File: config.mk
export PLATFORM = ihp-sg13g2
export DESIGN_NAME = fixed_accumulator
export DESIGN_NICKNAME = d
export VERILOG_FILES = /design/src/rtl/dnn_fixed_pkg.sv /design/src/rtl/fixed_saturate.sv /design/src/rtl/fixed_accumulator.sv
export SDC_FILE = /design/constraint.sdc
export NUM_CORES = 1
export LEC_CHECK = 0
export ABC_AREA = 0
export BUFFER_PORTS_ARGS = -buffer_cell sg13g2_buf_2
export CORE_MARGIN = 24
export CORE_UTILIZATION = 43
export CTS_CLUSTER_SIZE = 8
export DETAILED_ROUTE_END_ITERATION = 12
export GPL_TIMING_DRIVEN = 0
export PLACE_DENSITY = 0.7
export SKIP_CTS_REPAIR_TIMING = 1
export SYNTH_ARGS = -nofsm -noshare
export SYNTH_HDL_FRONTEND = slang
export SYNTH_SLANG_ARGS = --single-unit
File: constraint.sdc
create_clock -name clk -period 4.5 [get_ports clk]
set_clock_uncertainty 0.05 [all_clocks]
set_input_delay 0.9 -clock clk [delete_from_list [all_inputs] [get_ports clk]]
set_output_delay 0.9 -clock clk [all_outputs]
set_load 0.03 [all_outputs]
File: src/rtl/dnn_fixed_pkg.sv
// Shared fixed-point definitions for the DNN datapath: default word format,
// saturation limits and the accumulator FSM state type.
package dnn_fixed_pkg;

  localparam int WIDTH     = 16;
  localparam int INT_BITS  = 5;
  localparam int FRAC_BITS = WIDTH - 1 - INT_BITS;

  localparam logic [WIDTH-1:0] FX_MAX = {1'b0, {(WIDTH-1){1'b1}}};
  localparam logic [WIDTH-1:0] FX_MIN = {1'b1, {(WIDTH-1){1'b0}}};

  typedef enum logic {
    ACC  = 1'b0,
    HOLD = 1'b1
  } acc_state_t;

  // A single-term accumulator still needs a one-bit counter to stay legal.
  function automatic int cnt_width(input int n);
    return (n > 1) ? $clog2(n) : 1;
  endfunction

endpackage

File: src/rtl/fixed_saturate.sv
// Combinational range check and narrowing of the wide accumulator sum.
// Build option ACC_SATURATE_EN: clamp out-of-range sums instead of wrapping.
module fixed_saturate #(
  parameter int WIDTH      = 16,
  parameter int GUARD_BITS = 4
) (
  input  logic signed [WIDTH+GUARD_BITS-1:0] sum_i,
  output logic        [WIDTH-1:0]            data_o,
  output logic                               overflow_o
);

  localparam int AW = WIDTH + GUARD_BITS;

  // The sum fits in WIDTH bits exactly when every bit from the narrow sign
  // position upward agrees with the wide sign bit.
  logic [GUARD_BITS:0] topBits;

  assign topBits    = sum_i[AW-1:WIDTH-1];
  assign overflow_o = !((&topBits) || !(|topBits));

`ifdef ACC_SATURATE_EN
  localparam logic [WIDTH-1:0] SAT_MAX = {1'b0, {(WIDTH-1){1'b1}}};
  localparam logic [WIDTH-1:0] SAT_MIN = {1'b1, {(WIDTH-1){1'b0}}};

  always_comb begin
    data_o = sum_i[WIDTH-1:0];
    if (overflow_o) begin
      data_o = sum_i[AW-1] ? SAT_MIN : SAT_MAX;
    end
  end
`else
  assign data_o = sum_i[WIDTH-1:0];
`endif

endmodule

File: src/rtl/fixed_accumulator.sv
// Sums FAN_IN consecutive signed products into one result on a valid/ready stream.
// Wrap vs. clamp of out-of-range results is selected by ACC_SATURATE_EN in fixed_saturate.
module fixed_accumulator #(
  parameter int WIDTH      = dnn_fixed_pkg::WIDTH,
  parameter int INT_BITS   = dnn_fixed_pkg::INT_BITS,
  parameter int FAN_IN     = 4,
  parameter int GUARD_BITS = 4
) (
  input  logic                    clk,
  input  logic                    reset_n,
  input  logic                    in_valid,
  output logic                    in_ready,
  input  logic signed [WIDTH-1:0] in_data,
  output logic                    out_valid,
  input  logic                    out_ready,
  output logic        [WIDTH-1:0] out_data,
  output logic                    out_overflow
);

  import dnn_fixed_pkg::*;

  localparam int              AW       = WIDTH + GUARD_BITS;
  localparam int              CW       = cnt_width(FAN_IN);
  localparam logic [CW-1:0]   LAST_CNT = CW'(FAN_IN - 1);

  acc_state_t             state_q;
  logic signed [AW-1:0]   acc_q;
  logic signed [AW-1:0]   acc_d;
  logic signed [AW-1:0]   inExt;
  logic        [CW-1:0]   cnt_q;
  logic                   outValid_q;
  logic        [WIDTH-1:0] outData_q;
  logic                   outOverflow_q;
  logic        [WIDTH-1:0] satData;
  logic                   satOverflow;
  logic                   lastTerm;

  // Products are sign-extended into the guard bits so FAN_IN terms can never
  // wrap the internal sum; only the final narrowing can overflow.
  assign inExt    = {{GUARD_BITS{in_data[WIDTH-1]}}, in_data};
  assign acc_d    = acc_q + inExt;
  assign lastTerm = (cnt_q == LAST_CNT);

  fixed_saturate #(
    .WIDTH      (WIDTH),
    .GUARD_BITS (GUARD_BITS)
  ) u_saturate (
    .sum_i      (acc_d),
    .data_o     (satData),
    .overflow_o (satOverflow)
  );

  // ACC gathers terms; the last one is narrowed straight into the output
  // registers and HOLD presents them until downstream takes the result.
  always_ff @(posedge clk or negedge reset_n) begin
    if (!reset_n) begin
      state_q       <= ACC;
      acc_q         <= '0;
      cnt_q         <= '0;
      outValid_q    <= 1'b0;
      outData_q     <= '0;
      outOverflow_q <= 1'b0;
    end else begin
      case (state_q)
        ACC: begin
          if (in_valid) begin
            if (lastTerm) begin
              outData_q     <= satData;
              outOverflow_q <= satOverflow;
              outValid_q    <= 1'b1;
              acc_q         <= '0;
              cnt_q         <= '0;
              state_q       <= HOLD;
            end else begin
              acc_q <= acc_d;
              cnt_q <= cnt_q + CW'(1);
            end
          end
        end
        HOLD: begin
          if (out_ready) begin
            outValid_q <= 1'b0;
            state_q    <= ACC;
          end
        end
        default: begin
          state_q <= ACC;
        end
      endcase
    end
  end

  assign in_ready     = (state_q == ACC);
  assign out_valid    = outValid_q;
  assign out_data     = outData_q;
  assign out_overflow = outOverflow_q;

endmodule

==> results of run 1 <==
cells in the final DEF (no fill, tap or decap), drive strengths merged, types with 14 or more instances in the layout:
cell type,instances
a21o,21
nor2,23
buf,80
inv,21
xnor2,21
dfrbpq,41
nand2,40
a21oi,14
o21ai,46
xor2,17
logic make-up after synthesis:
logic type | after synthesis | synth area share
compound gates | 92 | 0.196
xor+xnor | 38 | 0.113
buf+inv | 28 | 0.0426
flops | 41 | 0.410
mux | 10 | 0.0389
simple gates | 114 | 0.199
cell type report:
class | instances | area [µm²] | share of cell area
Sequential cell | 41 | 2010 | 0.362
Buffer | 14 | 132 | 0.0239
Clock inverter | 7 | 38.1 | 0.00687
Timing Repair Buffer | 57 | 483 | 0.0870
Clock buffer | 9 | 131 | 0.0236
Inverter | 14 | 76.2 | 0.0137
Multi-Input combinational cell | 254 | 2680 | 0.483
worst reg2reg max path, stage by stage, from the launching register on:
cell and delay [ns]:
dfrbpq_1 0.20, buf_8 0.07, buf_1 0.14, o21ai_1 0.09
a22oi_1 0.09, o21ai_1 0.14, nor4_1 0.23, nor4_2 0.10
a221oi_1 0.22, buf_4 0.16, buf_1 0.17, a21oi_2 0.12
o21ai_1 0.12, buf_4 0.12, buf_1 0.20, mux2_1 0.21
a221oi_1 0.16, nand3b_1 0.10
registers in the layout, summed over array words and instances, names as in the netlist:
name          cells
acc_q            20
out_data         16
cnt_q             2
out_overflow      1
out_valid         1
state_q           1
power by group through the flow:
stage	logic, mW	registers, mW	clock network [mW]
2_1_floorplan	0.477	0.865	0
3_3_place_gp	0.699	0.815	0
3_5_place_dp	0.736	0.820	0
4_1_cts	0.739	0.815	0.170
5_1_grt	0.812	0.831	0.186
6_report	0.735	0.814	0.168
worst paths after layout:
path	start	end	slack (ns)	depth (start not counted)
max in group asynchronous	reset_n	out_data[4]$_DFFE_PN0P_	2.90	4
min in group asynchronous	reset_n	out_overflow$_DFFE_PN0P_	1.16	3
hold reg to reg	out_data[1]$_DFFE_PN0P_	out_data[1]$_DFFE_PN0P_	0.23	2
setup reg to reg	acc_q[4]$_DFFE_PN0P_	out_overflow$_DFFE_PN0P_	1.70	17
hold / removal	out_data[1]$_DFFE_PN0P_	out_data[1]$_DFFE_PN0P_	0.23	2
setup / recovery	in_data[0]	out_overflow$_DFFE_PN0P_	1.27	16
per-layer routing:
layer	vias to the layer above	share of wire
Metal5	-	0
Metal4	0	0.033
Metal3	42	0.43
Metal2	1116	0.54
Metal1	1285	-
==> impl_metrics.toml, run 1 <==
[run_status]
outcome = "completed"

[sta]
fin_setup_tns_ns = 0
maxSlewViolCount = 0
clock.fmax_mhz = 309
min_period_ns = 3.23
hold_violations = 0
worst_pin_slew_ns = 0.470
drv_fanout = 0
finalSetupViolCount = 0
fin_crit_sh = 0.719
slew-limit-headroom = 0.812
hold-worst-slack_ns = 0.232
finalWorstSetupSlack_ns = 1.27
rsz0062_at_grt = "false"

[logic_synthesis]
yosysWarnings = 1
synth_cell_type_count = 29
synth-main-ff-cell = "dfrbpq_1"
avgSynthCellArea_um2 = 15.2
ys_seq_elements = 41
yosysTopAreaCellShare = 0.410
synth.most_common_cell = "o21ai_1"
synth_common_cells = "o21ai_1 (46), dfrbpq_1 (41), nand2_1 (39)"
synthesis.area_um2 = 4900
netlist_instances = 323
synth-seq-area-share = 0.410
yosysTopAreaCell = "dfrbpq_1"
synthTopCellsByArea = "dfrbpq_1 (41%), o21ai_1 (8.5%), xnor2_1 (6.2%)"
synth_nets = 343

[critical_path]
cp-start-kind = "input pin"
cpMostUsedCell = "a221oi_1"
path_buf_inv = 5
crit_fanout = 8
crit_required_ns = 4.56
crit_arrival_ns = 3.30
crit_path_max_incr_delay_ns = 0.25
critical_path_class = "in -> reg"
cp_slowest_cell = "a221oi_1"
crit_path_cell_trace = "buf_2 -> nand2_2 -> a21oi_2 -> a221oi_1 -> o21ai_1 -> nand4_1 -> a221oi_1 -> buf_4 -> buf_1 -> a21oi_2 -> o21ai_1 -> buf_4 -> buf_1 -> mux2_1 -> a221oi_1 -> nand3b_1"
cp-end-kind = "flip-flop"
path_delay_family = "compound AO/OA/AOI/OAI gates"

[pwr]
ir_worst_vdd_uv = 1920
p_clk_frac = 0.098
leakage_nw = 353
p_comb_frac = 0.428
power_density_nw_per_um2 = 309
finalPower_mw = 1.72
p_int_mw = 1.12
switching_power_mw = 0.598
switching_share = 0.348
seqPwrFrac = 0.474

[floorplanning]
dieArea_um2 = 23900
taps = 0
die-height_um = 155
ioPinCount = 39
die_x_um = 155
start_util = 0.450
core_region_area_um2 = 10900
num_rows = 27

[grt]
grt_max_degree = 9
grt_busiest_layer = "Metal2"
grt_pass1_wl_um = 15500
grt_util_metal2 = 0.144
grt_use_metal3 = 0.0868
overflow = 0
grt_pass1_vias = 2494
antenna_found_initial = 0
track_usage = 0.0562
use_metal4 = 0.000761

[final_layout]
fin_area_um2 = 5550
fin_util = 0.510
antennaDiodeCount = 0
fillers = 674
final_cell_count_no_fill = 396
syn2layout_area_growth_pct = 13.3
drive_above_1_share = 0.149
fin_nets = 411

[clock_tree]
cts_tree = "built"
htreeDepth = 3
cts.path.max_buffers = 2
clk_latency_ns = 0.23
path_clk_slew_ns = 0.05
cts.sinks = 41
cts-buffers-inserted = 9
cts_root_buffer = "buf_4"

[run]
max-cap-violations = 0

[route]
vias = 2443
drc = 0
drt-pass1-iter-count = 4
route.metal4.wl_um = 314
wl_metal2_um = 5150
drt_iter0_drc = 145
drt-total-wl_um = 9600
wl_metal3_um = 4140
viasPerCell = 6.17
ant_nets = 0
wl_per_cell_um = 24.2

[hold_path]
hp-class = "reg -> reg"

[place]
dpl_cell_area_um2 = 5380
routabilityCongestion = 0.499
dp_slack_ns = 1.04
place_inst = 380
dp_hpwl_um = 7570
io_buffers = 38
(Power assumes the default switching activity.)
==> inputs of run 2 (changes only) <==
--- a/config.mk
+++ b/config.mk
@@ -12,7 +12,7 @@
 export CTS_CLUSTER_SIZE = 8
 export DETAILED_ROUTE_END_ITERATION = 12
 export GPL_TIMING_DRIVEN = 0
-export PLACE_DENSITY = 0.7
+export PLACE_DENSITY = 0.72
 export SKIP_CTS_REPAIR_TIMING = 1
 export SYNTH_ARGS = -nofsm -noshare
 export SYNTH_HDL_FRONTEND = slang
==> constraint.sdc (replaced) <==
create_clock -name clk -period 2.9 [get_ports clk]
set_clock_uncertainty 0.05 [all_clocks]
set_input_delay 0.58 -clock clk [delete_from_list [all_inputs] [get_ports clk]]
set_output_delay 0.58 -clock clk [all_outputs]
set_load 0.03 [all_outputs]
==> impl_metrics.toml, run 2 (synthesis gave the netlist of run 1 again) <==
[route]
drt-total-wl_um = 10000
drc = 0
ant_nets = 0
viasPerCell = 6.11
wl_metal2_um = 5330
drt_iter0_drc = 146
wl_per_cell_um = 25.2
drt-pass1-iter-count = 4
wl_metal3_um = 4530
vias = 2424
route.metal4.wl_um = 146

[grt]
grt_pass1_vias = 2442
antenna_found_initial = 0
grt_max_degree = 9
grt_pass1_wl_um = 15900
track_usage = 0.0582
overflow = 0

[critical_path]
rrSetupSlack_ns = 0.30
setup.worst_path.start = "in_data[0]"
crit_arrival_ns = 2.72
reg2regPathDepth = 17
cp-end-kind = "flip-flop"
crit_fanout = 8
critical_path_class = "in -> reg"
crit_required_ns = 2.96
r2r-start = "acc_q[4]$_DFFE_PN0P_"
cp-start-kind = "input pin"
r2r_end = "out_overflow$_DFFE_PN0P_"

[sta]
clock.fmax_mhz = 377
hold_violations = 0
worst_pin_slew_ns = 0.394
rsz0062_at_grt = "false"
drv_fanout = 0
slew-limit-headroom = 0.843
maxSlewViolCount = 0
finalSetupViolCount = 0
hold-worst-slack_ns = 0.233
fin_crit_sh = 0.915
min_period_ns = 2.65

[clock_tree]
cts_tree = "built"
cts_root_buffer = "buf_4"
path_clk_slew_ns = 0.04
htreeDepth = 3
cts.path.max_buffers = 2
cts.sinks = 41
clk_latency_ns = 0.23
cts-buffers-inserted = 9

[pwr]
leakage_nw = 360
ir_worst_vdd_uv = 4240
finalPower_mw = 2.68
power_density_nw_per_um2 = 483

[floorplanning]
taps = 0
num_rows = 27
die-height_um = 155
dieArea_um2 = 23900
ioPinCount = 39
die_x_um = 155
start_util = 0.450
core_region_area_um2 = 10900

[hold_path]
min_from = "out_data[11]$_DFFE_PN0P_"
hp-class = "reg -> reg"
hold_end = "out_data[11]$_DFFE_PN0P_"
hold_path_depth = 2

[run]
max-cap-violations = 0

[place]
dp_hpwl_um = 7820
place_inst = 380
routabilityCongestion = 0.504
dpl_cell_area_um2 = 5380
io_buffers = 38

[final_layout]
drive_above_1_share = 0.154
multiInputGateArea_um2 = 2680
fin_util = 0.511
final_cell_mix = "o21ai_1 (46), dfrbpq_1 (41), buf_2 (40)"
fin_area_um2 = 5560
antennaDiodeCount = 0
fillers = 637
fin_nets = 412
final-seq-area_um2 = 2010
final_cell_count_no_fill = 397
layout_commonest_cell = "o21ai_1"
syn2layout_area_growth_pct = 13.5
regMostFlops = "acc_q"
largest_reg_flops = 20

[run_status]
outcome = "completed"
[run 2: critical path, stage by stage]
cell      delay, ns
buf_2          0.08
nand2_2        0.07
a21oi_2        0.10
a221oi_1       0.19
o21ai_1        0.14
nand4_1        0.16
a221oi_1       0.20
buf_4          0.15
buf_2          0.14
a21oi_2        0.09
o21ai_1        0.12
buf_4          0.12
buf_2          0.14
mux2_1         0.19
a221oi_1       0.14
nand3b_1       0.09
[run 2: worst max path at each step]
stage | endpoint | depth (start not counted)
5_1_grt | out_overflow$_DFFE_PN0P_ | 16
2_1_floorplan | acc_q[19]$_DFFE_PN0P_ | 13
3_3_place_gp | out_overflow$_DFFE_PN0P_ | 14
4_1_cts | out_overflow$_DFFE_PN0P_ | 16
6_report | out_overflow$_DFFE_PN0P_ | 16
3_5_place_dp | out_overflow$_DFFE_PN0P_ | 16
[run 2: through the flow]
step	setup TNS, ns	setup WS, ns
3_5_place_dp	-0.658	-0.145
2_1_floorplan	0	0.605
3_3_place_gp	0	0.207
5_1_grt	0	0.0654
4_1_cts	0	0.0811
6_report	0	0.245
[run 2: layout make-up]
cell class                      instances  area share
Multi-Input combinational cell        254       0.482
Buffer                                 14      0.0238
Inverter                               14      0.0137
Clock buffer                            9      0.0235
Sequential cell                        41       0.361
Clock inverter                          7     0.00686
Timing Repair Buffer                   58      0.0888
[run 2: report_power, final]
group,internal (mW),switching [mW]
Sequential,1.12,0.143
Clock,0.121,0.138
Combinational,0.501,0.663
[run 2: metal layers]
| metal | track usage | share of wire | vias up |
|---|---|---|---|
| Metal5 | 0 | 0 | - |
| Metal3 | 0.0932 | 0.45 | 30 |
| Metal2 | 0.145 | 0.53 | 1104 |
| Metal4 | 0 | 0.015 | 0 |
| Metal1 | - | - | 1290 |
==> inputs of run 3 (changes only) <==
--- a/config.mk
+++ b/config.mk
@@ -6,8 +6,8 @@
 export NUM_CORES = 1
 export LEC_CHECK = 0
 export ABC_AREA = 0
-export BUFFER_PORTS_ARGS = -buffer_cell sg13g2_buf_2
-export CORE_MARGIN = 24
+export BUFFER_PORTS_ARGS = -buffer_cell sg13g2_buf_4
+export CORE_MARGIN = 17
 export CORE_UTILIZATION = 43
 export CTS_CLUSTER_SIZE = 8
 export DETAILED_ROUTE_END_ITERATION = 12
==> impl_metrics.toml, run 3 (synthesis gave the netlist of run 1 again) <==
[grt]
grt_pass1_wl_um = 15500
grt_use_metal3 = 0.101
antenna_found_initial = 0
track_usage = 0.0676
grt_busiest_layer = "Metal2"
use_metal4 = 0.000705
grt_pass1_vias = 2491
overflow = 0
grt_util_metal2 = 0.178
grt_max_degree = 9

[sta]
slew-limit-headroom = 0.833
worst_pin_slew_ns = 0.419
clock.fmax_mhz = 360
fin_crit_sh = 0.958
min_period_ns = 2.78
drv_fanout = 0
finalSetupViolCount = 0
maxSlewViolCount = 0
fin_setup_tns_ns = 0
hold_violations = 0

[final_layout]
fin_nets = 413
syn2layout_area_growth_pct = 17.9
final_cell_mix = "buf_4 (49), o21ai_1 (46), dfrbpq_1 (41)"
fillers = 644
drive_above_1_share = 0.153
regMostFlops = "acc_q"
largest_reg_flops = 20
final_cell_count_no_fill = 398
antennaDiodeCount = 0
layout_commonest_cell = "buf_4"
fin_util = 0.533

[critical_path]
crit_path_max_incr_delay_ns = 0.21
critical_path_class = "in -> reg"
path_buf_inv = 6
cp-start-kind = "input pin"
cp_slowest_cell = "a221oi_1"
rrSetupSlack_ns = 0.29
reg2regPathDepth = 16
path_delay_family = "compound AO/OA/AOI/OAI gates"
r2r_end = "out_overflow$_DFFE_PN0P_"
crit_arrival_ns = 2.84
crit_path_cell_trace = "buf_4 -> nand2_1 -> a21oi_2 -> a221oi_1 -> buf_1 -> nor4_1 -> nor4_2 -> a221oi_1 -> buf_4 -> buf_2 -> a21oi_2 -> o21ai_1 -> buf_4 -> buf_2 -> mux2_1 -> a221oi_1 -> nand3b_1"
crit_fanout = 8
cp-end-kind = "flip-flop"
r2r-start = "acc_q[1]$_DFFE_PN0P_"
crit_required_ns = 2.96

[floorplanning]
core_region_area_um2 = 10800
dieArea_um2 = 19800
num_rows = 27
die-height_um = 141
ioPinCount = 39
die_x_um = 141
start_util = 0.452
taps = 0

[route]
drt-pass1-iter-count = 4
drc = 0
drt_iter0_drc = 172
viasPerCell = 6.08
ant_nets = 0
wl_per_cell_um = 23.7
vias = 2419
drt-total-wl_um = 9420

[hold_path]
hp-class = "reg -> reg"
min_from = "out_data[3]$_DFFE_PN0P_"
hold_end = "out_data[3]$_DFFE_PN0P_"
hold_path_depth = 2

[pwr]
finalPower_mw = 2.72
power_density_nw_per_um2 = 472
leakage_nw = 343
ir_worst_vdd_uv = 3640

[run_status]
outcome = "completed"

[place]
dp_hpwl_um = 7430
place_inst = 380
routabilityCongestion = 0.453
io_buffers = 38

[clock_tree]
cts.sinks = 41
cts-buffers-inserted = 9
path_clk_slew_ns = 0.05
htreeDepth = 3
clk_latency_ns = 0.22
cts_tree = "built"
cts.path.max_buffers = 2
cts_root_buffer = "buf_4"

[run]
max-cap-violations = 0
==> run 3: cell types whose count changed in the layout (fill, tap and decap cells not counted) <==
cell   previous run  this run
buf_2            40         2
buf_4            11        49
buf_1            29        30
==> run 3: worst register-to-register path, delay by kind of cell (launching register included) <==
| family | cells | stage delay (ns) |
|---|---|---|
| compound gates | 6 | 0.91 |
| mux | 1 | 0.18 |
| flops | 1 | 0.23 |
| simple gates | 4 | 0.46 |
| buf+inv | 5 | 0.66 |
==> run 3: per-stage QoR <==
stage | hold WS (ns) | setup WS, ns | instance area, µm²
after global routing | 0.261 | -0.0200 | 5770
after global placement | 0.224 | 0.224 | 5450
after detailed placement | 0.229 | -0.228 | 5580
after floorplan | 0.221 | 0.605 | 4900
final | 0.235 | 0.121 | 5770
after CTS | 0.241 | 0.00628 | 5750
==> run 3: worst max path at each step <==
stage,from,end,slack [ns],cells after the start
global route,in_data[1],out_overflow$_DFFE_PN0P_,-0.02,17
floorplan,in_data[1],acc_q[19]$_DFFE_PN0P_,0.61,13
finish,in_data[1],out_overflow$_DFFE_PN0P_,0.12,17
detailed placement,in_data[1],out_overflow$_DFFE_PN0P_,-0.23,16
global placement,in_data[0],out_overflow$_DFFE_PN0P_,0.22,14
CTS,in_data[1],out_overflow$_DFFE_PN0P_,0.006,16
==> run 3: area by class of cell <==
type | count | area, µm² | area share
Buffer | 14 | 132 | 0.0229
Sequential cell | 41 | 2010 | 0.348
Timing Repair Buffer | 59 | 708 | 0.123
Inverter | 14 | 76.2 | 0.0132
Clock buffer | 9 | 131 | 0.0226
Multi-Input combinational cell | 254 | 2680 | 0.464
Clock inverter | 7 | 38.1 | 0.00660
==> run 3: routing by layer <==
metal	wire length [µm]	vias to the layer above
Metal1	-	1296
Metal5	18	-
Metal3	3940	42
Metal2	5260	1079
Metal4	207	2
==> run 3: report_power, final <==
part	switching, mW	total [mW]	internal, mW
logic	0.641	1.20	0.556
registers	0.151	1.27	1.12
clock network	0.136	0.257	0.121
total	0.928	2.72	1.80
